The PDK used here is ASAP7 with modified .lib files: the timing, capacitance and power values were changed, while the .lef, .gds and wire RC files are unchanged. All results below are for the modified .lib, and differ from what the original PDK gives.

--- src/rtl/receiver_controller_pkg.sv ---
// Shared constants and state encoding for the receive-path controller.
// Latency: n/a (declarations only).
// Backpressure: n/a.
package receiver_controller_pkg;

    // Preamble framing
    localparam int PREAMBLE_LENGTH = 8;
    localparam logic [PREAMBLE_LENGTH-1:0] PREAMBLE_PATTERN = 8'hD5;

    // Total packet length on air, of which the preamble is the leading part
    localparam int PACKET_WIDTH_OVERHEAD = 48;
    localparam int FRAME_BITS = PACKET_WIDTH_OVERHEAD - PREAMBLE_LENGTH;

    // Bit-gap limit in RECEIVE and total dwell limit in WAIT_SEND
    localparam int TIMEOUT_CYCLES = 1024;

    // Derived widths
    localparam int BIT_CNT_W = $clog2(FRAME_BITS + 1);
    localparam int TIMER_W = $clog2(TIMEOUT_CYCLES);
    localparam int FILL_W = $clog2(PREAMBLE_LENGTH + 1);

    typedef enum logic [2:0] {
        HUNT,
        RECEIVE,
        WAIT_SEND,
        HANDOFF,
        FLUSH
    } rx_state_t;

endpackage

--- src/rtl/receiver_controller_if.sv ---
// Bundles the demodulator, packet-buffer and UART handshake signals.
// Latency: n/a (wiring only).
// Backpressure: pkt_valid/pkt_ready; the bit stream itself has none.
interface receiver_controller_if;
    logic bit_valid;
    logic bit_data;
    logic buf_read;
    logic buf_data;
    logic buf_clear;
    logic buf_send;
    logic pkt_valid;
    logic pkt_ready;
    logic busy;
    logic rx_error;

    // Controller side
    modport master (
        input  bit_valid, bit_data, buf_send, pkt_ready,
        output buf_read, buf_data, buf_clear, pkt_valid, busy, rx_error
    );

    // Environment side (demodulator, buffer, UART)
    modport slave (
        output bit_valid, bit_data, buf_send, pkt_ready,
        input  buf_read, buf_data, buf_clear, pkt_valid, busy, rx_error
    );
endinterface

--- src/rtl/receiver_controller_preamble_detector.sv ---
// Sliding-window preamble matcher over the decided bit stream.
// Latency: match is combinational in the cycle of the completing bit.
// Backpressure: none; every qualified bit is consumed.
module preamble_detector
    import receiver_controller_pkg::*;
(
    input  logic clk,
    input  logic reset_n,
    input  logic bit_valid,
    input  logic bit_data,
    input  logic flush,
    output logic match
);

    logic [PREAMBLE_LENGTH-1:0] shreg;
    logic [PREAMBLE_LENGTH-1:0] shreg_nxt;
    logic [FILL_W-1:0]          fill;
    logic [FILL_W-1:0]          fill_nxt;

    // Next window and fill; match looks at the window including the current bit
    always_comb begin
        shreg_nxt = {shreg[PREAMBLE_LENGTH-2:0], bit_data};
        fill_nxt  = (fill == FILL_W'(PREAMBLE_LENGTH)) ? fill : fill + 1'b1;
        match     = bit_valid && !flush &&
                    (fill_nxt == FILL_W'(PREAMBLE_LENGTH)) &&
                    (shreg_nxt == PREAMBLE_PATTERN);
    end

    // Window and fill registers; flush restarts the hunt from an empty window
    always_ff @(posedge clk or negedge reset_n) begin
        if (!reset_n) begin
            shreg <= '0;
            fill  <= '0;
        end else if (flush) begin
            shreg <= '0;
            fill  <= '0;
        end else if (bit_valid) begin
            shreg <= shreg_nxt;
            fill  <= fill_nxt;
        end
    end

endmodule

--- src/rtl/receiver_controller.sv ---
// Hunts preamble, strobes FRAME_BITS payload bits into the buffer, hands off to UART.
// Latency: buf_read/buf_data one cycle after bit_valid; all outputs registered.
// Backpressure: pkt_valid held until pkt_ready; bits arriving meanwhile are dropped.
module receiver_controller
    import receiver_controller_pkg::*;
(
    input  logic                  clk,
    input  logic                  reset_n,
    receiver_controller_if.master rx
);

    rx_state_t            state;
    rx_state_t            state_nxt;
    logic [BIT_CNT_W-1:0] bit_cnt;
    logic [BIT_CNT_W-1:0] bit_cnt_nxt;
    logic [TIMER_W-1:0]   timer;
    logic [TIMER_W-1:0]   timer_nxt;
    logic                 abort;
    logic                 match;
    logic                 hunt_bit_valid;

    logic buf_read_q, buf_data_q, buf_clear_q, pkt_valid_q, busy_q, rx_error_q;
    logic buf_read_d, buf_data_d, buf_clear_d, pkt_valid_d, busy_d, rx_error_d;

    localparam logic [BIT_CNT_W-1:0] LAST_BIT = BIT_CNT_W'(FRAME_BITS - 1);
    localparam logic [TIMER_W-1:0]   TIMER_MAX = TIMER_W'(TIMEOUT_CYCLES - 1);

    // The detector only sees bits while hunting so payload never re-triggers it
    assign hunt_bit_valid = rx.bit_valid && (state == HUNT);

    preamble_detector u_preamble_detector (
        .clk       (clk),
        .reset_n   (reset_n),
        .bit_valid (hunt_bit_valid),
        .bit_data  (rx.bit_data),
        .flush     (state == FLUSH),
        .match     (match)
    );

    // State, bit counter and timer registers
    always_ff @(posedge clk or negedge reset_n) begin
        if (!reset_n) begin
            state   <= HUNT;
            bit_cnt <= '0;
            timer   <= '0;
        end else begin
            state   <= state_nxt;
            bit_cnt <= bit_cnt_nxt;
            timer   <= timer_nxt;
        end
    end

    // Next-state logic; timer is zeroed on every state entry so it never wraps
    always_comb begin
        state_nxt   = state;
        bit_cnt_nxt = bit_cnt;
        timer_nxt   = timer;
        abort       = 1'b0;
        case (state)
            HUNT: begin
                if (match) begin
                    state_nxt   = RECEIVE;
                    bit_cnt_nxt = '0;
                    timer_nxt   = '0;
                end
            end
            RECEIVE: begin
                // A bit arriving on the expiry cycle wins over the timeout
                if (rx.bit_valid) begin
                    bit_cnt_nxt = bit_cnt + 1'b1;
                    timer_nxt   = '0;
                    if (bit_cnt == LAST_BIT) begin
                        state_nxt = WAIT_SEND;
                    end
                end else if (timer == TIMER_MAX) begin
                    state_nxt = FLUSH;
                    timer_nxt = '0;
                    abort     = 1'b1;
                end else begin
                    timer_nxt = timer + 1'b1;
                end
            end
            WAIT_SEND: begin
                if (rx.buf_send) begin
                    state_nxt = HANDOFF;
                    timer_nxt = '0;
                end else if (timer == TIMER_MAX) begin
                    state_nxt = FLUSH;
                    timer_nxt = '0;
                    abort     = 1'b1;
                end else begin
                    timer_nxt = timer + 1'b1;
                end
            end
            HANDOFF: begin
                // UART may stall indefinitely; no timeout here
                if (pkt_valid_q && rx.pkt_ready) begin
                    state_nxt = FLUSH;
                    timer_nxt = '0;
                end
            end
            FLUSH: begin
                state_nxt   = HUNT;
                bit_cnt_nxt = '0;
                timer_nxt   = '0;
            end
            default: begin
                state_nxt   = HUNT;
                bit_cnt_nxt = '0;
                timer_nxt   = '0;
            end
        endcase
    end

    // Output decode from the upcoming state so registered outputs track state
    always_comb begin
        buf_read_d  = rx.bit_valid && (state == RECEIVE);
        buf_data_d  = buf_read_d ? rx.bit_data : 1'b0;
        buf_clear_d = (state_nxt == HUNT) || (state_nxt == FLUSH);
        pkt_valid_d = (state_nxt == HANDOFF);
        busy_d      = (state_nxt != HUNT);
        rx_error_d  = abort;
    end

    // Output registers; reset leaves the buffer held clear
    always_ff @(posedge clk or negedge reset_n) begin
        if (!reset_n) begin
            buf_read_q  <= 1'b0;
            buf_data_q  <= 1'b0;
            buf_clear_q <= 1'b1;
            pkt_valid_q <= 1'b0;
            busy_q      <= 1'b0;
            rx_error_q  <= 1'b0;
        end else begin
            buf_read_q  <= buf_read_d;
            buf_data_q  <= buf_data_d;
            buf_clear_q <= buf_clear_d;
            pkt_valid_q <= pkt_valid_d;
            busy_q      <= busy_d;
            rx_error_q  <= rx_error_d;
        end
    end

    assign rx.buf_read  = buf_read_q;
    assign rx.buf_data  = buf_data_q;
    assign rx.buf_clear = buf_clear_q;
    assign rx.pkt_valid = pkt_valid_q;
    assign rx.busy      = busy_q;
    assign rx.rx_error  = rx_error_q;

endmodule

--- src/flat_wrapper.sv ---
// flat-port wrapper written by rule: the top's interface ports become plain ports
module receiver_controller_flat import receiver_controller_pkg::*;
  (clk, reset_n, rx_bit_valid, rx_bit_data, rx_buf_send, rx_pkt_ready, rx_buf_read, rx_buf_data, rx_buf_clear, rx_pkt_valid, rx_busy, rx_rx_error);
  receiver_controller_if rx_i ();
  input  logic clk;
  input  logic reset_n;
  input wire logic [$bits(rx_i.bit_valid)-1:0] rx_bit_valid;
  input wire logic [$bits(rx_i.bit_data)-1:0] rx_bit_data;
  input wire logic [$bits(rx_i.buf_send)-1:0] rx_buf_send;
  input wire logic [$bits(rx_i.pkt_ready)-1:0] rx_pkt_ready;
  output wire logic [$bits(rx_i.buf_read)-1:0] rx_buf_read;
  output wire logic [$bits(rx_i.buf_data)-1:0] rx_buf_data;
  output wire logic [$bits(rx_i.buf_clear)-1:0] rx_buf_clear;
  output wire logic [$bits(rx_i.pkt_valid)-1:0] rx_pkt_valid;
  output wire logic [$bits(rx_i.busy)-1:0] rx_busy;
  output wire logic [$bits(rx_i.rx_error)-1:0] rx_rx_error;
  assign rx_i.bit_valid = rx_bit_valid;
  assign rx_i.bit_data = rx_bit_data;
  assign rx_i.buf_send = rx_buf_send;
  assign rx_i.pkt_ready = rx_pkt_ready;
  assign rx_buf_read = rx_i.buf_read;
  assign rx_buf_data = rx_i.buf_data;
  assign rx_buf_clear = rx_i.buf_clear;
  assign rx_pkt_valid = rx_i.pkt_valid;
  assign rx_busy = rx_i.busy;
  assign rx_rx_error = rx_i.rx_error;
  receiver_controller u_core (.clk(clk), .reset_n(reset_n), .rx(rx_i));
endmodule
--- config.mk ---
export PLATFORM = asap7
export DESIGN_NAME = receiver_controller_flat
export DESIGN_NICKNAME = d
export VERILOG_FILES = /design/src/rtl/receiver_controller_pkg.sv /design/src/rtl/receiver_controller_if.sv /design/src/rtl/receiver_controller_preamble_detector.sv /design/src/rtl/receiver_controller.sv /design/src/flat_wrapper.sv
export SDC_FILE = /design/constraint.sdc
export NUM_CORES = 1
export LEC_CHECK = 0
export ABC_AREA = 1
export BC_NLDM_LIB_FILES = /design/modified/asap7sc7p5t_AO_RVT_FF_nldm_211120.lib /design/modified/asap7sc7p5t_INVBUF_RVT_FF_nldm_220122.lib /design/modified/asap7sc7p5t_OA_RVT_FF_nldm_211120.lib /design/modified/asap7sc7p5t_SIMPLE_RVT_FF_nldm_211120.lib /design/modified/asap7sc7p5t_SEQ_RVT_FF_nldm_220123.lib
export BUFFER_PORTS_ARGS = -buffer_cell BUFx2_ASAP7_75t_R
export CAP_MARGIN = 20
export CELL_PAD_IN_SITES_DETAIL_PLACEMENT = 0
export CELL_PAD_IN_SITES_GLOBAL_PLACEMENT = 1
export CORE_ASPECT_RATIO = 1.4
export CORE_MARGIN = 1.5
export CORE_UTILIZATION = 32
export CORNER = BC
export CTS_CLUSTER_DIAMETER = 8
export DETAILED_ROUTE_END_ITERATION = 8
export GPL_TIMING_DRIVEN = 0
export PLACE_DENSITY = 0.63
export SKIP_LAST_GASP = 1
export SLEW_MARGIN = 10
export SYNTH_ARGS = -nofsm -noshare
export SYNTH_HDL_FRONTEND = slang
export SYNTH_SLANG_ARGS = --single-unit
--- constraint.sdc ---
# times in ps, capacitances in fF
create_clock -name clk -period 258 [get_ports clk]
set_input_delay 25.8 -clock clk [delete_from_list [all_inputs] [get_ports clk]]
set_output_delay 25.8 -clock clk [all_outputs]
set_load 5 [all_outputs]
--- asap7_excerpts/config.mk ---
# Excerpt of asap7/config.mk
# A value set with ?= is a default, which the design's own settings replace.
export DONT_USE_CELLS          = *x1p*_ASAP7* *xp*_ASAP7*
export DONT_USE_CELLS          += SDF* ICG*
export IO_PLACER_H             ?= M4
export IO_PLACER_V             ?= M5
export PLACE_DENSITY ?= 0.60
export MIN_ROUTING_LAYER       ?= M2
export MIN_CLK_ROUTING_LAYER   ?= M4
export MAX_ROUTING_LAYER       ?= M7
--- asap7_excerpts/tech.lef ---
# Excerpt of asap7/lef/asap7_tech_1x_201209.lef
LAYER M2
  TYPE ROUTING ;
  DIRECTION HORIZONTAL ;
  WIDTH 0.018 ;
  PITCH 0.045 0.036 ;
END M2
LAYER M3
  TYPE ROUTING ;
  DIRECTION VERTICAL ;
  PITCH 0.036 ;
  WIDTH 0.018 ;
END M3
LAYER M4
  TYPE ROUTING ;
  DIRECTION HORIZONTAL ;
  PITCH 0.048 ;
  WIDTH 0.024 ;
END M4
LAYER M5
  TYPE ROUTING ;
  DIRECTION VERTICAL ;
  PITCH 0.048 ;
  WIDTH 0.024 ;
END M5
LAYER M6
  TYPE ROUTING ;
  DIRECTION HORIZONTAL ;
  PITCH 0.064 ;
  WIDTH 0.032 ;
END M6
LAYER M7
  TYPE ROUTING ;
  DIRECTION VERTICAL ;
  PITCH 0.064 ;
  WIDTH 0.032 ;
  TYPE ROUTING ;
  DIRECTION VERTICAL ;
END M7
# Excerpt of asap7/lef/asap7sc7p5t_28_R_1x_220121a.lef
SITE asap7sc7p5t
  CLASS CORE ;
  SIZE 0.054 BY 0.270 ;
END asap7sc7p5t
--- asap7_excerpts/setRC.tcl ---
# Excerpt of asap7/setRC.tcl
# Resistance in kohm and capacitance in fF, per um of wire. Final timing uses extracted values instead.
set_layer_rc -layer M2 -resistance 4.62311E-02 -capacitance 1.84542E-01
set_layer_rc -layer M3 -resistance 3.63251E-02 -capacitance 1.53955E-01
set_layer_rc -layer M4 -resistance 2.03083E-02 -capacitance 1.89434E-01
set_layer_rc -layer M5 -resistance 1.93005E-02 -capacitance 1.71593E-01
set_layer_rc -layer M6 -resistance 1.18619E-02 -capacitance 1.76146E-01
set_layer_rc -layer M7 -resistance 1.25311E-02 -capacitance 1.47030E-01
set_wire_rc -signal -resistance 3.23151E-02 -capacitance 1.73323E-01
set_wire_rc -clock -resistance 5.13971E-02 -capacitance 1.44549E-01
--- asap7_excerpts/modified/cells.lib ---
/* modified .lib: these are not the original PDK's values */
/* Excerpt of the modified library that the flow read. Cells: for some kinds of gate, the type with
   the most instances after synthesis of run 1. It also covers part of the worst setup path after
   synthesis of run 1. Delay tables are given for some arcs of that path, cut to the rows and
   columns near its slews and loads. Further tables are examples, with their first few index points
   only. Units and nominal conditions, the same in each file, are given once. Other cells,
   attributes and tables are omitted. */
/* /design/modified/asap7sc7p5t_AO_RVT_FF_nldm_211120.lib (modified) */
library (asap7sc7p5t_AO_RVT_FF_nldm_211120) {
  delay_model : table_lookup;
  capacitive_load_unit (1,ff);
  leakage_power_unit : "1pW";
  time_unit : "1ps";
  voltage_unit : "1V";
  nom_voltage : 0.77;
  lu_table_template (delay_template_7x7_x1) {
    variable_1 : input_net_transition;
    variable_2 : total_output_net_capacitance;
  }
  cell (AO32x1_ASAP7_75t_R) {
    area : 0.11664;
    leakage_power () {
      value : 90.7752;
    }
    pin (Y) {
      direction : output;
      function : "(A1 * A2 * A3) + (B1 * B2)";
      timing () {
        related_pin : "A1";
        timing_sense : positive_unate;
        timing_type : combinational;
        cell_rise (delay_template_7x7_x1) {
          index_1 ("5, 10, 20");
          index_2 ("0.72, 1.44, 2.88");
          values ( \
            "17.6085, 20.4186, 25.2056", \
            "19.0303, 21.8342, 26.6295", \
            "21.8888, 24.6879, 29.4907" \
          );
        }
      }
    }
    pin (A1) {
      direction : input;
      capacitance : 0.444746;
    }
    pin (A2) {
      direction : input;
      capacitance : 0.37579;
    }
    pin (A3) {
      direction : input;
      capacitance : 0.413958;
    }
    pin (B1) {
      direction : input;
      capacitance : 0.388727;
    }
    pin (B2) {
      direction : input;
      capacitance : 0.354471;
    }
  }
}
/* /design/modified/asap7sc7p5t_INVBUF_RVT_FF_nldm_220122.lib (modified) */
library (asap7sc7p5t_INVBUF_RVT_FF_nldm_211120) {
  lu_table_template (delay_template_7x7_x1) {
    variable_1 : input_net_transition;
    variable_2 : total_output_net_capacitance;
  }
  power_lut_template (power_template_7x7_x1) {
    variable_1 : input_transition_time;
    variable_2 : total_output_net_capacitance;
  }
  cell (BUFx2_ASAP7_75t_R) {
    area : 0.0729;
    leakage_power () {
      value : 58.2757;
    }
    pin (Y) {
      direction : output;
      function : "A";
      timing () {
        related_pin : "A";
        timing_sense : positive_unate;
        timing_type : combinational;
        cell_rise (delay_template_7x7_x1) {
          index_1 ("5, 10, 20");
          index_2 ("1.44, 2.88, 5.76");
          values ( \
            "19.5062, 23.0216, 29.2553", \
            "21.85, 25.3565, 31.594", \
            "26.0037, 29.4883, 35.71" \
          );
        }
      }
    }
    pin (A) {
      direction : input;
      capacitance : 0.55396;
    }
  }
  cell (INVx1_ASAP7_75t_R) {
    area : 0.04374;
    leakage_power () {
      value : 16.9604;
    }
    pin (Y) {
      direction : output;
      function : "!A";
      timing () {
        related_pin : "A";
        timing_sense : negative_unate;
        timing_type : combinational;
        cell_rise (delay_template_7x7_x1) {
          index_1 ("5, 10, 20");
          index_2 ("0.72, 1.44, 2.88");
          values ( \
            "4.83918, 6.67921, 10.2823", \
            "6.21629, 8.24607, 11.8329", \
            "8.16516, 10.8613, 15.1098" \
          );
        }
      }
      internal_power () {
        related_pin : "A";
        rise_power (power_template_7x7_x1) {
          index_1 ("5, 10");
          index_2 ("0.72, 1.44, 2.88");
          values ( \
            "0.171725, 0.176861, 0.181075", \
            "0.165342, 0.168433, 0.171562" \
          );
        }
      }
    }
    pin (A) {
      direction : input;
      capacitance : 0.772599;
    }
  }
}
/* /design/modified/asap7sc7p5t_SIMPLE_RVT_FF_nldm_211120.lib (modified) */
library (asap7sc7p5t_SIMPLE_RVT_FF_nldm_250407) {
  lu_table_template (delay_template_7x7) {
    variable_1 : input_net_transition;
    variable_2 : total_output_net_capacitance;
  }
  power_lut_template (power_template_7x7) {
    variable_1 : input_transition_time;
    variable_2 : total_output_net_capacitance;
  }
  cell (AND3x1_ASAP7_75t_R) {
    area : 0.08748;
    cell_leakage_power : 73.5098;
    leakage_power () {
      value : 73.5098;
    }
    pin (Y) {
      direction : output;
      function : "(A * B * C)";
      timing () {
        related_pin : "A";
        timing_sense : positive_unate;
        timing_type : combinational;
        cell_rise (delay_template_7x7) {
          index_1 ("5, 10, 20");
          index_2 ("0.72, 1.44");
          values ( \
            "25.0137, 29.079", \
            "27.0078, 31.0506", \
            "30.9607, 35.0247" \
          );
        }
      }
    }
    pin (A) {
      direction : input;
      capacitance : 0.640256;
    }
    pin (B) {
      direction : input;
      capacitance : 0.600198;
    }
    pin (C) {
      direction : input;
      capacitance : 0.632509;
    }
  }
  cell (NAND2x1_ASAP7_75t_R) {
    area : 0.08748;
    cell_leakage_power : 66.4507;
    leakage_power () {
      value : 66.4507;
    }
    pin (Y) {
      direction : output;
      function : "(!A) + (!B)";
      timing () {
        related_pin : "B";
        timing_sense : negative_unate;
        timing_type : combinational;
        cell_rise (delay_template_7x7) {
          index_1 ("5, 10, 20");
          index_2 ("0.72, 1.44, 2.88, 5.76, 11.52");
          values ( \
            "6.04272, 8.06273, 11.9089, 19.3637, 34.0858", \
            "7.56975, 9.6189, 13.4735, 20.9806, 35.7497", \
            "9.74481, 12.4548, 16.7469, 24.2678, 39.0905" \
          );
        }
        cell_fall (delay_template_7x7) {
          index_1 ("20, 40");
          index_2 ("0.72, 1.44, 2.88");
          values ( \
            "7.30068, 9.65991, 13.4091", \
            "8.74343, 11.9096, 16.8688" \
          );
        }
      }
      internal_power () {
        related_pin : "B";
        rise_power (power_template_7x7) {
          index_1 ("5, 10, 20");
          index_2 ("0.72, 1.44");
          values ( \
            "0.183884, 0.201045", \
            "0.167713, 0.182602", \
            "0.161996, 0.170903" \
          );
        }
      }
    }
    pin (A) {
      direction : input;
      capacitance : 0.873974;
    }
    pin (B) {
      direction : input;
      capacitance : 0.875246;
    }
  }
  cell (NAND3x2_ASAP7_75t_R) {
    area : 0.2916;
    pin (Y) {
      direction : output;
      function : "(!A) + (!B) + (!C)";
      timing () {
        related_pin : "B";
        timing_sense : negative_unate;
        timing_type : combinational;
        cell_rise (delay_template_7x7) {
          index_1 ("10, 20, 40");
          index_2 ("1.44, 2.88, 5.76");
          values ( \
            "10.6932, 12.7255, 16.6723", \
            "13.6864, 15.9521, 19.9265", \
            "18.1716, 21.0667, 26.0237" \
          );
        }
      }
    }
    pin (A) {
      direction : input;
      capacitance : 2.34179;
    }
    pin (B) {
      direction : input;
      capacitance : 2.28496;
    }
    pin (C) {
      direction : input;
      capacitance : 2.12001;
    }
  }
  cell (NOR2x1_ASAP7_75t_R) {
    area : 0.08748;
    cell_leakage_power : 41.2856;
    leakage_power () {
      value : 41.2856;
    }
    pin (Y) {
      direction : output;
      function : "(!A * !B)";
    }
    pin (A) {
      direction : input;
      capacitance : 1.25286;
    }
    pin (B) {
      direction : input;
      capacitance : 1.26982;
    }
  }
  cell (NOR2x2_ASAP7_75t_R) {
    area : 0.1458;
    pin (Y) {
      direction : output;
      function : "(!A * !B)";
      timing () {
        related_pin : "A";
        timing_sense : negative_unate;
        timing_type : combinational;
        cell_fall (delay_template_7x7) {
          index_1 ("20, 40");
          index_2 ("1.44, 2.88, 5.76");
          values ( \
            "10.5013, 12.7596, 16.5501", \
            "13.5019, 16.4723, 21.3907" \
          );
        }
      }
    }
    pin (A) {
      direction : input;
      capacitance : 2.42456;
    }
    pin (B) {
      direction : input;
      capacitance : 2.56057;
    }
  }
  cell (OR4x1_ASAP7_75t_R) {
    area : 0.10206;
    cell_leakage_power : 42.3399;
    leakage_power () {
      value : 42.3399;
    }
    pin (Y) {
      direction : output;
      function : "(A) + (B) + (C) + (D)";
      timing () {
        related_pin : "A";
        timing_sense : positive_unate;
        timing_type : combinational;
        cell_rise (delay_template_7x7) {
          index_1 ("5, 10, 20");
          index_2 ("0.72, 1.44");
          values ( \
            "9.36426, 11.2977", \
            "10.7023, 12.638", \
            "12.5466, 14.521" \
          );
        }
      }
    }
    pin (A) {
      direction : input;
      capacitance : 0.729192;
    }
    pin (B) {
      direction : input;
      capacitance : 0.681146;
    }
    pin (C) {
      direction : input;
      capacitance : 0.679691;
    }
    pin (D) {
      direction : input;
      capacitance : 0.699792;
    }
  }
  cell (TIEHIx1_ASAP7_75t_R) {
    area : 0.04374;
    cell_leakage_power : 0.44972;
    leakage_power () {
      value : 0.44972;
    }
    pin (H) {
      direction : output;
      function : "1";
    }
  }
  cell (XOR2x2_ASAP7_75t_R) {
    area : 0.16038;
    cell_leakage_power : 145.102;
    leakage_power () {
      value : 145.102;
    }
    pin (Y) {
      direction : output;
      function : "(A * !B) + (!A * B)";
      timing () {
        related_pin : "A";
        timing_sense : non_unate;
        timing_type : combinational;
        cell_rise (delay_template_7x7) {
          index_1 ("5, 10, 20");
          index_2 ("1.44, 2.88, 5.76");
          values ( \
            "32.3898, 36.0148, 42.1856", \
            "34.4473, 38.0781, 44.2476", \
            "38.0255, 41.6593, 47.8327" \
          );
        }
      }
    }
    pin (A) {
      direction : input;
      capacitance : 1.12528;
    }
    pin (B) {
      direction : input;
      capacitance : 1.22237;
    }
  }
}
/* /design/modified/asap7sc7p5t_SEQ_RVT_FF_nldm_220123.lib (modified) */
library (asap7sc7p5t_SEQ_RVT_FF_nldm_220123) {
  lu_table_template (delay_template_7x7) {
    variable_1 : input_net_transition;
    variable_2 : total_output_net_capacitance;
  }
  power_lut_template (passive_power_template_7x1) {
    variable_1 : input_transition_time;
  }
  cell (DFFASRHQNx1_ASAP7_75t_R) {
    area : 0.37908;
    leakage_power () {
      value : 127.75;
    }
    pin (QN) {
      direction : output;
      function : "IQN";
      timing () {
        related_pin : "CLK";
        timing_sense : non_unate;
        timing_type : rising_edge;
        cell_fall (delay_template_7x7) {
          index_1 ("5, 10");
          index_2 ("2.88, 5.76");
          values ( \
            "50.4971, 60.9011", \
            "52.1581, 62.5589" \
          );
        }
      }
    }
    pin (CLK) {
      direction : input;
      capacitance : 0.508184;
      internal_power () {
        when : "(!D * !RESETN * !SETN * !QN)";
        rise_power (passive_power_template_7x1) {
          index_1 ("5, 10");
          values ( \
            "0.291015, 0.286804" \
          );
        }
      }
    }
    pin (D) {
      direction : input;
      capacitance : 0.629663;
    }
    pin (RESETN) {
      direction : input;
      capacitance : 0.810938;
    }
    pin (SETN) {
      direction : input;
      capacitance : 1.1761;
    }
    ff (IQN,IQNN) {
      clear : "!SETN";
      clocked_on : "CLK";
      next_state : "!D";
      preset : "!RESETN";
    }
  }
}
Results with the modified .lib:
### After elaboration in Yosys (flattened, before gate mapping)

Index checks and enable logic that the tools add are counted.

| word-level totals | value |
|---|---|
| output and inout bits | 6 |
| bits in writable memories | 0 |
| flip-flop bits (word level) | 36 |
| memories kept | 0 |
| ROM bits | 0 |
| bits in latches | 0 |
| bits of input ports | 6 |

| cells by class | value |
|---|---|
| multipliers | 0 |
| equality and inequality tests | 14 |
| divide/modulo/power cells | 0 |
| multiplexer cells | 26 |
| reduce and logical (&&, ||, !) cells | 15 |
| magnitude comparators | 0 |
| shift operators | 0 |
| add/subtract/negate cells | 3 |
| bitwise operators | 1 |

Operator list:

| cell | count |
|---|---|
| two-way mux 10 bit | 5 |
| case mux 10 bit (4 select lines) | 1 |
| two-way mux 3 bit | 6 |
| case mux 6 bit (3 select lines) | 1 |
| two-way mux 7 bit | 2 |
| two-way mux 4 bit | 3 |
| two-way mux 6 bit | 2 |
| case mux 3 bit (4 select lines) | 1 |
| adder 10 x 1 -> 10 bit (second input constant) | 1 |
| equality test 10 bit (second input constant) | 1 |
| equality test 3 x 2 -> 1 bit (second input constant) | 3 |
| equality test 4 bit (second input constant) | 2 |
| equality test 8 bit (second input constant) | 1 |
| adder 6 x 1 -> 6 bit (second input constant) | 1 |
| equality test 3 bit (second input constant) | 2 |
| equality test 6 bit (second input constant) | 1 |
| logical AND 1 bit | 6 |
| logical NOT 3 bit | 2 |
| adder 4 x 1 -> 4 bit (second input constant) | 1 |
| two-way mux 1 bit | 4 |
| != test 2 x 1 -> 1 bit (second input constant) | 2 |
| equality test 3 x 1 -> 1 bit (second input constant) | 1 |
| AND reduction 3 bit | 1 |
| nonzero test 3 bit | 1 |
| 8 further kinds | 8 |

### Longest topological paths before layout

Gate-level depths: netlist of run 1.

| logic depth | value |
|---|---|
| depth after elaboration | 9 |
| depth in mapped cells | 10 |

### Hierarchy

A second synthesis of run 1 with hierarchy kept.

| unflattened totals | value |
|---|---|
| cells, all modules | 256 |
| area, all modules | 33.767 µm² |

Modules (own cells, without submodules):

| module | area each (µm²) | seq. area each (µm²) | times used | cells each |
|---|---|---|---|---|
| receiver_controller | 24.392 | 9.477 | 1 | 192 |
| preamble_detector | 9.375 | 4.170 | 1 | 64 |

### Least setup slack after synthesis of run 1

OpenSTA, ideal clock, no wires.

| timing path | value |
|---|---|
| path kind | reg-to-reg |
| from | register u_core.state[1] |
| to | register u_core.timer[5] |
| buffers on the path | 0 |
| data required time | 241.8 ps |
| setup time | 16.2 ps |
| cell stages (with the launch flop) | 10 |
| path slack | 62.8 ps |
| arrival | 179.0 ps |
| cells stage by stage | DFFASRHQNx1 > NAND2x2 > NOR2x2 > NAND2x1 > NOR2x2 > NAND3x2 > NAND2x2 > NAND2x2 > NAND2x1 > NAND2x1 |

| between the ends | value |
|---|---|
| word-level cells in the longest chain between the ends | 7 |
| elaborated cells between the ends (all ways) | 14 |
| those cells by class | 6 x eq/ne; 1 x mux; 7 x reduce/logical |

Ends and longest elaborated chain:

| item | RTL line | source |
|---|---|---|
| start, declared | receiver_controller.sv:12 | `rx_state_t state;` |
| start signal, assigned | receiver_controller.sv:47 | `state <= state_nxt;` |
| equality test 3 bit / logical NOT 3 bit (equally long branches) | receiver_controller.sv:36, receiver_controller.sv:29, receiver_controller.sv:59 |  |
| logical NOT 1 bit / logical AND 1 bit (equally long branches) | receiver_controller_preamble_detector.sv:24, receiver_controller.sv:29 |  |
| logical AND 1 bit (2 in series) | receiver_controller_preamble_detector.sv:24 | `match = bit_valid && !flush &&` |
| logical AND 1 bit | receiver_controller_preamble_detector.sv:25 | `(fill_nxt == FILL_W'(PREAMBLE_LENGTH)) &&` |
| != test 2 x 1 -> 1 bit (no source line) | n/a |  |
| AND reduction 2 bit (no source line) | n/a |  |
| end signal, assigned | receiver_controller.sv:49 | `timer <= timer_nxt;` |
| end, declared | receiver_controller.sv:16 | `logic [TIMER_W-1:0] timer;` |

Parallel ways exist; a longest one is shown, timed or not.
A chain may end at the register's enable or synchronous reset.

### Worst setup path after layout of run 1

| timing path | value |
|---|---|
| from | register u_core.state[1] |
| to | register u_core.timer[9] |

The elaborated chain is that of the path after synthesis.

### Cells and area after synthesis of run 1, for the excerpt's cell types

Instances and area:

| cell | count | total area (µm²) |
|---|---|---|
| NAND2x1 | 72 | 6.299 |
| INVx1 | 49 | 2.143 |
| DFFASRHQNx1 | 36 | 13.647 |
| NOR2x1 | 23 | 2.012 |
| BUFx2 | 12 | 0.875 |
| AO32x1 | 10 | 1.166 |
| XOR2x2 | 5 | 0.802 |
| NOR2x2 | 4 | 0.583 |
| OR4x1 | 3 | 0.306 |
| AND3x1 | 3 | 0.262 |
| NAND3x2 | 1 | 0.292 |
| TIEHIx1 | 1 | 0.044 |
| other types (13) | 39 | 4.461 |
| all cells | 258 | 32.892 |

### Slew, load and delay along the worst setup path after synthesis of run 1

OpenSTA, ideal clock, no wires.

| start of the path | value |
|---|---|
| path kind | reg-to-reg |
| launch clock arrival | 0.0 ps |

Arc by arc:

| cell | arc | edges | input transition (ps) | load (fF) | arc delay (ps) |
|---|---|---|---|---|---|
| DFFASRHQNx1 | CLK->QN | rise->fall | 0.0 | 3.93 | 52.6 |
| NAND2x2 | B->Y | fall->rise | 34.3 | 3.20 | 16.0 |
| NOR2x2 | B->Y | rise->fall | 19.4 | 3.08 | 11.5 |
| NAND2x1 | B->Y | fall->rise | 13.3 | 5.85 | 22.3 |
| NOR2x2 | A->Y | rise->fall | 38.6 | 2.21 | 14.9 |
| NAND3x2 | B->Y | fall->rise | 16.3 | 3.54 | 15.7 |
| NAND2x2 | B->Y | rise->fall | 21.1 | 3.60 | 10.9 |
| NAND2x2 | B->Y | fall->rise | 14.2 | 8.74 | 18.9 |
| NAND2x1 | B->Y | rise->fall | 30.8 | 0.88 | 8.7 |
| NAND2x1 | B->Y | fall->rise | 11.5 | 0.63 | 7.6 |

| end of the path | value |
|---|---|
| arrival | 179.0 ps |
| data required time | 241.8 ps |
| path slack | 62.8 ps |

Results with the modified .lib:
==> reports/qor.yml, run 1 <==
grt:
  grt_overflow: 0
  grt_start_max_net_pins: 37
  grt_pass1_wl_um: 896
  grt_util_all_layers: 0.0393
  grt_pass1_vias: 2082
floorplanning:
  die_w_um: 11.6
  start_util: 0.332
  die_h_um: 15.0
  rows: 43
  fp.dieArea_um2: 173
  io_pins: 12
  core_um2: 99.1
layout:
  post-route-util: 0.393
  drive_above_1_share: 0.198
  antenna_cells: 0
  final_cells: 404
  final_nets: 323
  synthToLayoutAreaGrowth_pct: 18.2
detailed_routing:
  dr.first_iter.drc_count: 38
  route.vias.total: 2031
  vias_per_cell: 5.03
  first_pass_iters: 2
  ant_nets: 0
  drc: 0
  avgRoutedWirePerCell_um: 1.27
  drt-total-wl_um: 513
place:
  place_inst: 390
  port_buffers: 11
  dp_hpwl_um: 389
  gp_congestion: 0.498
sta:
  relSlewSlack: 0.415
  finalHoldViolations: 0
  rsz0062_at_grt: "no"
  setup_total_negative_slack_ps: 0
  tightest_slew_ps: 187
  maxSlewViolCount: 0
  finalCriticalPeriod_ps: 213
  fmax_mhz: 4700
  finalClockSkew_ps: 3.72
  fin_crit_sh: 0.825
  setup_violations: 0
worst_setup_path:
  end_kind: "flip-flop"
  worst-path-max-fanout: 10
  worstPathArrival_ps: 264
  cp-start-kind: "flip-flop"
  required_ps: 310
  path_buf_inv: 0
  crit_slowest_cell: "DFFASRHQNx1"
  path_class: "flip-flop to flip-flop"
  max_stage_delay_ps: 61
  crit_chain: "NAND2x2, NOR2x2, NAND2x1, NOR2x2, NAND3x2, NAND2x2, NAND2x2, NAND2x1, NAND2x1"
  cp_top_family: "simple AND/OR/NAND/NOR gates"
logic_synthesis:
  synth_xor_area_frac: 0.0244
  postSynthCellCount: 258
  ys.flop_type: "DFFASRHQNx1"
  synth_area_leader_cell: "DFFASRHQNx1"
  ys_warn_count: 1
  postSynthAreaPerCell_um2: 0.127
  ys_top_cells_by_count: "72 x NAND2x1, 49 x INVx1, 36 x DFFASRHQNx1"
  synth_comb_area_leader: "simple AND/OR/NAND/NOR gates"
  synth.most_common_cell: "NAND2x1"
  synth_area_leaders: "DFFASRHQNx1 41%, NAND2x1 19%, INVx1 6.5%, NOR2x1 6.1%, AO32x1 3.5%"
  netlist_area_um2: 32.9
  synthSimpleGateAreaFrac: 0.357
  synth-seq-cells: 36
  synth_top_area_share: 0.415
  synth-compound-area-share: 0.0940
  ys_seq_area_frac: 0.415
  synthArstFlopShare: 1.00
  ys_types: 25
  synthAdderAreaFrac: 0
clocking:
  clk_pin_slew_ps: 26
  clock_latency_ps: 65
  cts_tree: "built"
  cts_setup_buffers: 0
  clock-sinks: 36
  clockBufferDepth: 2
  cts_htree_levels: 2
  numCtsBuffers: 5
  root_buffer: "BUFx4"
pwr:
  power_density_nw_per_um2: 21500
  max-vdd-ir-drop_uv: 4410
  leakagePower_nw: 14.3
flow_run:
  maxCapViolations: 0
min_path:
  min_path_type: "primary input to flip-flop"
run_status:
  status: "complete, no violations"
==> kinds of logic after synthesis <==
family / Yosys count
DFF: 36
AOI/OAI and AO/OA: 28
buffers and inverters: 67
and+or+nand+nor: 121
xor gates and xnor gates: 5
other: 1
==> routing by layer <==
layer	wire [µm]	part of all wire	up-vias	GRT usage
M5	13	0.025	0	0.0139
M3	285	0.56	41	0.0894
M7	0	0	-	0
M4	16	0.031	13	0.0117
M6	0	0	0	0
M2	198	0.39	1125	0.0741
M1	-	-	852	-
==> report_power, final <==
part	switching [mW]	leakage [nW]	internal, mW
clock network	0.0744	0.326	0.0463
logic	0.298	11.4	0.161
registers	0.0457	2.55	0.210
total	0.418	14.3	0.417
==> cell usage in the layout, fill, tap and decap left out, types with 6 or more instances in the layout <==
master and instances:
NOR2x1 23, AO21x1 8, AO32x1 10, TIEHIx1 36, NAND2x2 6, BUFx2 30, AOI21x1 8, INVx1 49
NAND2x1 72, DFFASRHQNx1 36
==> cell type report <==
cell class / count / area [µm²]
clock buffer: 6 / 0.583
sequential: 36 / 13.6
timing repair buffer: 17 / 1.24
clock inverter: 2 / 0.131
tap: 86 / 2.51
buffer: 14 / 1.17
fill: 565 / 60.2
tie: 36 / 1.57
multi-input combinational: 154 / 15.6
inverter: 53 / 2.39
==> final timing paths <==
kind	slack, ps	startpoint	depth (start not counted)	to
hold / removal	6	rx_bit_data	3	u_core.rx.buf_data
max in group asynchronous	176	reset_n	2	u_core.rx.buf_clear
setup / recovery	45	u_core.state[1]	9	u_core.timer[9]
setup reg to reg	45	u_core.state[1]	9	u_core.timer[9]
min in group asynchronous	17	reset_n	2	u_core.u_preamble_detector.fill[1]
hold reg to reg	54	u_core.timer[9]	3	u_core.timer[9]
==> per-stage QoR <==
step                power (mW)  hold WS, ps  area [µm²]  setup WS (ps)
finish                   0.835         5.77        38.9           45.2
global route             0.882         3.41        38.9           33.8
CTS                      0.849         1.32        38.8           42.9
detailed placement       0.724         54.3        37.7           47.0
global placement         0.722         53.3        37.7           48.5
floorplan                0.661        -2.06        34.4           62.8
==> worst register-to-register path: stages, from the launching register on <==
cell         delay [ps]
DFFASRHQNx1          61
NAND2x2              17
NOR2x2               12
NAND2x1              24
NOR2x2               16
NAND3x2              17
NAND2x2              12
NAND2x2              21
NAND2x1              12
NAND2x1               8
==> state kept, by name, summed over array words and instances (netlist names) <==
name	cells
u_core.timer	10
u_core.u_preamble_detector.shreg	7
u_core.bit_cnt	6
u_core.u_preamble_detector.fill	4
u_core.state	3
u_core.rx.buf_clear	1
u_core.rx.buf_data	1
u_core.rx.buf_read	1
u_core.rx.busy	1
u_core.rx.pkt_valid	1
u_core.rx.rx_error	1
==> what timing repair did <==
action                    CTS  global route
gates resized for setup     0             0
hold buffers                5             1
hold endpoints to repair    6             1
(Power assumes the default switching activity.)
==> run 2, diff against run 1 <==
--- a/config.mk
+++ b/config.mk
@@ -5,7 +5,7 @@
 export SDC_FILE = /design/constraint.sdc
 export NUM_CORES = 1
 export LEC_CHECK = 0
-export ABC_AREA = 1
+export ABC_AREA = 0
 export BC_NLDM_LIB_FILES = /design/modified/asap7sc7p5t_AO_RVT_FF_nldm_211120.lib /design/modified/asap7sc7p5t_INVBUF_RVT_FF_nldm_220122.lib /design/modified/asap7sc7p5t_OA_RVT_FF_nldm_211120.lib /design/modified/asap7sc7p5t_SIMPLE_RVT_FF_nldm_211120.lib /design/modified/asap7sc7p5t_SEQ_RVT_FF_nldm_220123.lib
 export BUFFER_PORTS_ARGS = -buffer_cell BUFx2_ASAP7_75t_R
 export CAP_MARGIN = 20
==> constraint.sdc (replaced) <==
# times in ps, capacitances in fF
create_clock -name clk -period 200 [get_ports clk]
set_input_delay 20 -clock clk [delete_from_list [all_inputs] [get_ports clk]]
set_output_delay 20 -clock clk [all_outputs]
set_load 5 [all_outputs]
Results with the modified .lib:
==> run 2 against run 1 <==
  * Via count is 2.3% higher
  * Count of clock-buffer cells in the layout did not move
  * Wire length is 16% higher
  * The run now ends with negative setup slack unresolved
  * Sequential share of layout area rose by 1.8 points
  * Clock skew fell by 0.69 ps
  * Non-clock buffer count up 15
  * Clock power increased by 33%
  * Highest routed layer unchanged
  * Die area down 9.2%
  * Utilization grew 2.6 points
  * Global-route usage rose by 0.82 points
  * Cell area is 4.8% lower
==> reports/qor.yml, run 2 <==
sta:
  finalClockSkew_ps: 3.03  # was 3.72 ps
  setup_violations: 32  # was 0
  relSlewSlack: 0.422  # was 0.415
  fmax_mhz: 3640  # was 4700 MHz
  setup_slack_ps: -75.0  # was 45.2 ps
  rsz0062_at_grt: "yes"  # was no
  tightest_slew_ps: 185  # was 187 ps
  fin_crit_sh: 1.38  # was 0.825
  hold_ws_ps: 6.87  # was 5.77 ps
  finalCriticalPeriod_ps: 275  # was 213 ps
  finalHoldViolations: 0  # unchanged
  maxSlewViolCount: 0  # unchanged
detailed_routing:
  drt-total-wl_um: 597  # was 513 µm
  first_pass_iters: 2  # unchanged
  dr.first_iter.drc_count: 58  # was 38
  drc: 0  # unchanged
  vias_per_cell: 5.64  # was 5.03
  ant_nets: 0  # unchanged
  avgRoutedWirePerCell_um: 1.62  # was 1.27 µm
  route.vias.total: 2077  # was 2031
logic_synthesis:
  ys_types: 32  # was 25
  synthArstFlopShare: 1.00  # unchanged
  ys_seq_area_frac: 0.471  # was 0.415
  postSynthAreaPerCell_um2: 0.138  # was 0.127 µm²
  synth_top_area_share: 0.471  # was 0.415
  synth-seq-cells: 36  # unchanged
  ys_warn_count: 1  # unchanged
  synth_area_leader_cell: "DFFASRHQNx1"  # unchanged
  synth_area_leaders: "DFFASRHQNx1 47%, AO21x1 6.6%, INVx1 5.4%, AND3x1 4.5%, NOR2x1 3.3%"  # was DFFASRHQNx1 41%, NAND2x1 19%, INVx1 6.5%, NOR2x1 6.1%, AO32x1 3.5%
  netlist_area_um2: 29.0  # was 32.9 µm²
  ys.flop_type: "DFFASRHQNx1"  # unchanged
  ys_top_cells_by_count: "36 x DFFASRHQNx1, 36 x INVx1, 22 x AO21x1"  # was 72 x NAND2x1, 49 x INVx1, 36 x DFFASRHQNx1
  postSynthCellCount: 210  # was 258
worst_setup_path:
  end_kind: "flip-flop"  # unchanged
  critPathLaunch: "u_core.state[0]"  # was u_core.state[1]
  rrSetupSlack_ps: -75  # was 45 ps
  cp_top_family: "simple AND/OR/NAND/NOR gates"  # unchanged
  cp-start-kind: "flip-flop"  # unchanged
  worst-path-max-fanout: 5  # was 10
  crit_slowest_cell: "DFFASRHQNx1"  # unchanged
  timing.rr.end: "u_core.timer[8]"  # was u_core.timer[9]
  required_ps: 262  # was 310 ps
  path_class: "flip-flop to flip-flop"  # unchanged
  crit_chain: "BUFx6f, AND4x2, AND2x4, AND4x1, AOI21x1, BUFx3, AO21x1, AO22x1"  # was NAND2x2, NOR2x2, NAND2x1, NOR2x2, NAND3x2, NAND2x2, NAND2x2, NAND2x1, NAND2x1
  r2r_start: "u_core.state[0]"  # was u_core.state[1]
  worstPathArrival_ps: 337  # was 264 ps
  path_buf_inv: 2  # was 0
  reg2reg_depth: 8  # was 9
  max_stage_delay_ps: 50  # was 61 ps
clocking:
  clock_latency_ps: 65  # about the same
  clk_pin_slew_ps: 26  # about the same
  cts_htree_levels: 2  # unchanged
  root_buffer: "BUFx4"  # unchanged
  clock-sinks: 36  # unchanged
  cts_tree: "built"  # unchanged
  clockBufferDepth: 2  # unchanged
  numCtsBuffers: 5  # unchanged
floorplanning:
  fp.dieArea_um2: 157  # was 173 µm²
  start_util: 0.328  # was 0.332
  die_w_um: 11.0  # was 11.6 µm
  core_um2: 88.5  # was 99.1 µm²
  rows: 41  # was 43
  io_pins: 12  # unchanged
  die_h_um: 14.3  # was 15.0 µm
place:
  port_buffers: 10  # was 11
  gp_congestion: 0.490  # was 0.498
  dp_hpwl_um: 397  # was 389 µm
layout:
  regMostFlops: "u_core.timer"  # unchanged
  synthToLayoutAreaGrowth_pct: 27.7  # was 18.2%
  antenna_cells: 0  # unchanged
  reg_top3: "u_core.timer (10), u_core.u_preamble_detector.shreg (7), u_core.bit_cnt (6)"  # unchanged
  layout_common_cells: "36 x DFFASRHQNx1, 36 x TIEHIx1, 33 x INVx1, 21 x AO21x1"  # was 72 x NAND2x1, 49 x INVx1, 36 x DFFASRHQNx1, 36 x TIEHIx1, 30 x BUFx2
  drive_above_1_share: 0.315  # was 0.198
  largest_register_ffs: 10  # unchanged
  post-route-util: 0.418  # was 0.393
  final_nets: 291  # was 323
pwr:
  power_density_nw_per_um2: 13500  # was 21500 nW/µm²
  leakagePower_nw: 16.0  # was 14.3 nW
  max-vdd-ir-drop_uv: 4320  # was 4410 µV
  total_power_uw: 498  # was 835 µW
min_path:
  hold_path_depth: 3  # unchanged
  min_path_type: "primary input to flip-flop"  # unchanged
  hold_end: "u_core.rx.buf_data"  # unchanged
  hold_start: "rx_bit_valid"  # was rx_bit_data
grt:
  busiest_layer: "M3"  # unchanged
  grt_use_m2: 0.0947  # was 0.0741
  grt_overflow: 0  # unchanged
  grt_pass1_vias: 1914  # was 2082
  use_m4: 0.00938  # was 0.0117
  grt_pass1_wl_um: 957  # was 896 µm
  grtUsagem3: 0.107  # was 0.0894
  grt_start_max_net_pins: 37  # unchanged
  grt_util_all_layers: 0.0475  # was 0.0393
flow_run:
  maxCapViolations: 0  # unchanged
run_status:
  violations: "negative setup slack"
  status: "complete, but fails checks"  # was complete, no violations
## run 2: cell types whose count changed in the layout (fill, tap and decap cells not counted), sizes merged, moves of 5 or more
cell   previous run  this run
BUF              37        52
NAND2            78         2
AND2              2         7
AND4              1         7
OR3               0        10
OR2               2         8
AO32             10         4
INV              55        39
NOR2             27        11
AO21              8        22
AND3              3        15
AO22              0         5
OA21              0         6
## run 2: kinds of logic (layout without fill, tap and decap cells)
family          count (synthesis)  after routing  synth area share
other cells                     1             36           0.00151
simple gates                   64             65             0.203
xor+xnor                        3              3            0.0166
flops                          36             36             0.471
buf+inv                        51             91             0.102
compound gates                 55             55             0.206
## run 2: layout make-up
type / count / area, µm²
multi-input combinational: 123 / 12.6
timing repair buffer: 38 / 3.44
tap: 82 / 2.39
clock inverter: 2 / 0.117
sequential: 36 / 13.6
buffer: 8 / 0.875
tie: 36 / 1.57
fill: 471 / 51.5
clock buffer: 6 / 0.627
inverter: 37 / 1.69
## run 2: how the worst max path moves through the flow
stage                      end  slack [ps]  depth (start not counted)
2_1_floorplan  u_core.timer[5]         -74                          8
3_3_place_gp   u_core.timer[4]        -102                          8
3_5_place_dp   u_core.timer[4]         -99                          8
4_1_cts        u_core.timer[8]         -83                          8
5_1_grt        u_core.timer[8]         -87                          8
6_report       u_core.timer[8]         -75                          8
## run 2: per-layer routing
metal / wire, µm / vias up
M1: - / 822
M2: 230 / 1204
M3: 335 / 39
M4: 14 / 12
M5: 17 / 0
M6: 0 / 0
M7: 0 / -
## run 2: metrics by stage
| stage | instances | area [µm²] | setup WS, ps | setup TNS, ps |
|---|---|---|---|---|
| 6_report | 368 | 37.0 | -75.0 | -1390 |
| 3_3_place_gp | 337 | 34.0 | -102 | -1740 |
| 2_1_floorplan | 245 | 30.9 | -74.3 | -1175 |
| 5_1_grt | 368 | 37.0 | -86.7 | -1676 |
| 4_1_cts | 360 | 36.1 | -82.7 | -1394 |
| 3_5_place_dp | 337 | 34.0 | -99.1 | -1687 |
## run 2: power breakdown
part	internal (mW)	leakage, nW	switching, mW
clock network	0.0632	0.347	0.0975
logic	0.0656	13.1	0.0655
registers	0.179	2.52	0.0274
## run 2: tightest hold or removal path: stages
cell	delay, ps
BUFx4f	19
BUFx2	28
AND3x1	20
## run 2: what timing repair did
action	in CTS	in global routing
pin swaps	7	4
hold buffers	6	0
setup buffers	13	9
gates resized for setup	6	9
endpoints found under the hold margin	22	0
setup endpoints to repair	31	33
gates cloned	0	1
==> run 3, diff against run 2 <==
--- a/config.mk
+++ b/config.mk
@@ -13,12 +13,12 @@
 export CELL_PAD_IN_SITES_GLOBAL_PLACEMENT = 1
 export CORE_ASPECT_RATIO = 1.4
 export CORE_MARGIN = 1.5
-export CORE_UTILIZATION = 32
+export CORE_UTILIZATION = 49
 export CORNER = BC
 export CTS_CLUSTER_DIAMETER = 8
 export DETAILED_ROUTE_END_ITERATION = 8
 export GPL_TIMING_DRIVEN = 0
-export PLACE_DENSITY = 0.63
+export PLACE_DENSITY = 0.86
 export SKIP_LAST_GASP = 1
 export SLEW_MARGIN = 10
 export SYNTH_ARGS = -nofsm -noshare
Results with the modified .lib:
==> run 3 against run 2 <==
  * The run still ends with negative setup slack unresolved
  * Global-route usage is 1.4 points higher
  * Power down 8.2%
  * Clock skew rose by 1.8 ps
  * Largest power group unchanged
  * Sequential share of layout area rose by 1.5 points
  * Count of clock-buffer cells in the layout is the same
  * Maximum frequency shrank 0.44%
  * Cell count is 6.5% lower
==> reports/qor.yml, run 3 (synthesis results as in run 2) <==
clocking:
  clk_pin_slew_ps: 36  # was 26 ps
  clock-sinks: 36  # unchanged
  numCtsBuffers: 5  # unchanged
  clock_latency_ps: 59  # was 65 ps
  root_buffer: "BUFx2"  # was BUFx4
  cts_htree_levels: 2  # unchanged
  clockBufferDepth: 2  # unchanged
  cts_tree: "built"  # unchanged
detailed_routing:
  first_pass_iters: 4  # was 2
  wl_m4_um: 30  # was 14 µm
  route.vias.total: 2073  # was 2077
  wl_m3_um: 321  # was 335 µm
  drc: 0  # unchanged
  avgRoutedWirePerCell_um: 1.57  # was 1.62 µm
  dr.first_iter.drc_count: 41  # was 58
  wl_m2_um: 173  # was 230 µm
  ant_nets: 0  # unchanged
  vias_per_cell: 6.03  # was 5.64
  drt-total-wl_um: 539  # was 597 µm
place:
  gp_congestion: 0.541  # was 0.490
  port_buffers: 10  # unchanged
  place_ws_ps: -100  # was -99.1 ps
  dp_hpwl_um: 376  # was 397 µm
  place_inst: 321  # was 337
layout:
  drive_above_1_share: 0.295  # was 0.315
  final_cells: 344  # was 368
  post-route-util: 0.616  # was 0.418
  layout_common_cells: "36 x DFFASRHQNx1, 36 x TIEHIx1, 34 x INVx1, 22 x BUFx2, 21 x AO21x1"  # was 36 x DFFASRHQNx1, 36 x TIEHIx1, 33 x INVx1, 21 x AO21x1
  reg_top3: "u_core.timer (10), u_core.u_preamble_detector.shreg (7), u_core.bit_cnt (6)"  # unchanged
  regMostFlops: "u_core.timer"  # unchanged
  synthToLayoutAreaGrowth_pct: 22.8  # was 27.7%
  antenna_cells: 0  # unchanged
  final_nets: 284  # was 291
  largest_register_ffs: 10  # unchanged
worst_setup_path:
  crit_slowest_cell: "DFFASRHQNx1"  # unchanged
  path_buf_inv: 2  # unchanged
  rrSetupSlack_ps: -76  # was -75 ps
  crit_chain: "BUFx6f, AND4x2, AND2x4, AND4x1, AOI21x1, BUFx3, AO21x1, AO22x1"  # unchanged
  path_class: "flip-flop to flip-flop"  # unchanged
  cp-start-kind: "flip-flop"  # unchanged
  worst-path-max-fanout: 6  # was 5
  required_ps: 257  # was 262 ps
  end_kind: "flip-flop"  # unchanged
  cp_top_family: "simple AND/OR/NAND/NOR gates"  # unchanged
  max_stage_delay_ps: 51  # was 50 ps
  worstPathArrival_ps: 333  # was 337 ps
sta:
  finalHoldViolations: 0  # unchanged
  fmax_mhz: 3620  # was 3640 MHz
  fin_crit_sh: 1.38  # about the same
  finalClockSkew_ps: 4.83  # was 3.03 ps
  setup_violations: 31  # was 32
  tightest_slew_ps: 176  # was 185 ps
  finalCriticalPeriod_ps: 276  # was 275 ps
  relSlewSlack: 0.449  # was 0.422
  maxSlewViolCount: 0  # unchanged
  setup_slack_ps: -76.2  # was -75.0 ps
  rsz0062_at_grt: "yes"  # unchanged
floorplanning:
  rows: 33  # was 41
  start_util: 0.502  # was 0.328
  io_pins: 12  # unchanged
  fp.dieArea_um2: 115  # was 157 µm²
  core_um2: 57.7  # was 88.5 µm²
  die_w_um: 9.50  # was 11.0 µm
  die_h_um: 12.1  # was 14.3 µm
grt:
  grt_pass1_wl_um: 913  # was 957 µm
  grt_pass1_vias: 1995  # was 1914
  grt_overflow: 0  # unchanged
  grt_util_all_layers: 0.0613  # was 0.0475
  grt_start_max_net_pins: 37  # unchanged
min_path:
  min_path_type: "primary input to flip-flop"  # unchanged
pwr:
  power_density_nw_per_um2: 12800  # was 13500 nW/µm²
  leakagePower_nw: 15.3  # was 16.0 nW
  max-vdd-ir-drop_uv: 2630  # was 4320 µV
  total_power_uw: 457  # was 498 µW
run_status:
  status: "complete, but fails checks"  # unchanged
  violations: "negative setup slack"  # unchanged
flow_run:
  maxCapViolations: 0  # unchanged
-- run 3: cell count changes in the layout (fill, tap and decap cells not counted) --
| cell | before | now |
|---|---|---|
| AND2x2 | 5 | 2 |
| OR5x1 | 2 | 1 |
| INVx1 | 33 | 34 |
| BUFx2 | 18 | 22 |
| AND2x4 | 2 | 4 |
| OR5x2 | 0 | 1 |
| BUFx4f | 2 | 1 |
| INVx2 | 5 | 3 |
| BUFx4 | 5 | 0 |
| BUFx6f | 9 | 5 |
-- run 3: path summary, 6_finish.rpt --
check                                               startpoint                             endpoint  depth (start not counted)
max in group asynchronous                              reset_n                  u_core.rx.buf_clear                          2
setup reg to reg                               u_core.state[0]                      u_core.timer[8]                          8
hold / removal                                    rx_bit_valid                   u_core.rx.buf_data                          3
setup / recovery                               u_core.state[0]                      u_core.timer[8]                          8
hold reg to reg            u_core.u_preamble_detector.shreg[1]  u_core.u_preamble_detector.shreg[2]                          1
min in group asynchronous                              reset_n                      u_core.timer[8]                          2
-- run 3: stage by stage --
| step | hold WS (ps) | TNS (ps) | cell area, µm² |
|---|---|---|---|
| detailed placement | 47.2 | -1671 | 33.5 |
| global placement | 46.3 | -1657 | 33.5 |
| CTS | 7.68 | -1366 | 35.5 |
| global route | 7.20 | -1456 | 35.6 |
| floorplan | -7.86 | -1175 | 30.9 |
| finish | 8.99 | -1253 | 35.6 |
-- run 3: worst min-delay path: cells and delay by family --
family                 cells  cell delay, ps
buffers and inverters      2              46
and+or+nand+nor            1              20
-- run 3: where the power goes --
group | total [mW] | internal, mW | switching [mW]
sequential | 0.206 | 0.179 | 0.0274
clock | 0.121 | 0.0351 | 0.0861
combinational | 0.129 | 0.0643 | 0.0652
-- run 3: routing by layer --
| metal | vias up | global-route usage | share of wire |
|---|---|---|---|
| M7 | - | 0 | 0 |
| M3 | 83 | 0.145 | 0.60 |
| M4 | 17 | 0.0151 | 0.056 |
| M1 | 806 | - | - |
| M6 | 0 | 0 | 0 |
| M2 | 1167 | 0.115 | 0.32 |
| M5 | 0 | 0.0181 | 0.026 |
-- run 3: repair_timing --
action / 4_1_cts / 5_1_grt
setup buffers: 18 / 4
endpoints found under the setup margin: 28 / 34
gates resized for setup: 11 / 1
pin swaps: 12 / 6
endpoints found under the hold margin: 14 / 0
hold buffers: 4 / 0
-- run 3: layout make-up --
class | instances | area [µm²]
clock inverters | 1 | 0.0583
multi-input cells | 122 | 12.7
plain buffers | 5 | 0.554
clock buffers | 6 | 0.437
tie cells | 36 | 1.57
flip-flops and latches | 36 | 13.6
well taps | 66 | 1.92
repair buffers | 35 | 3.03
inverters | 37 | 1.68
fillers | 346 | 22.1
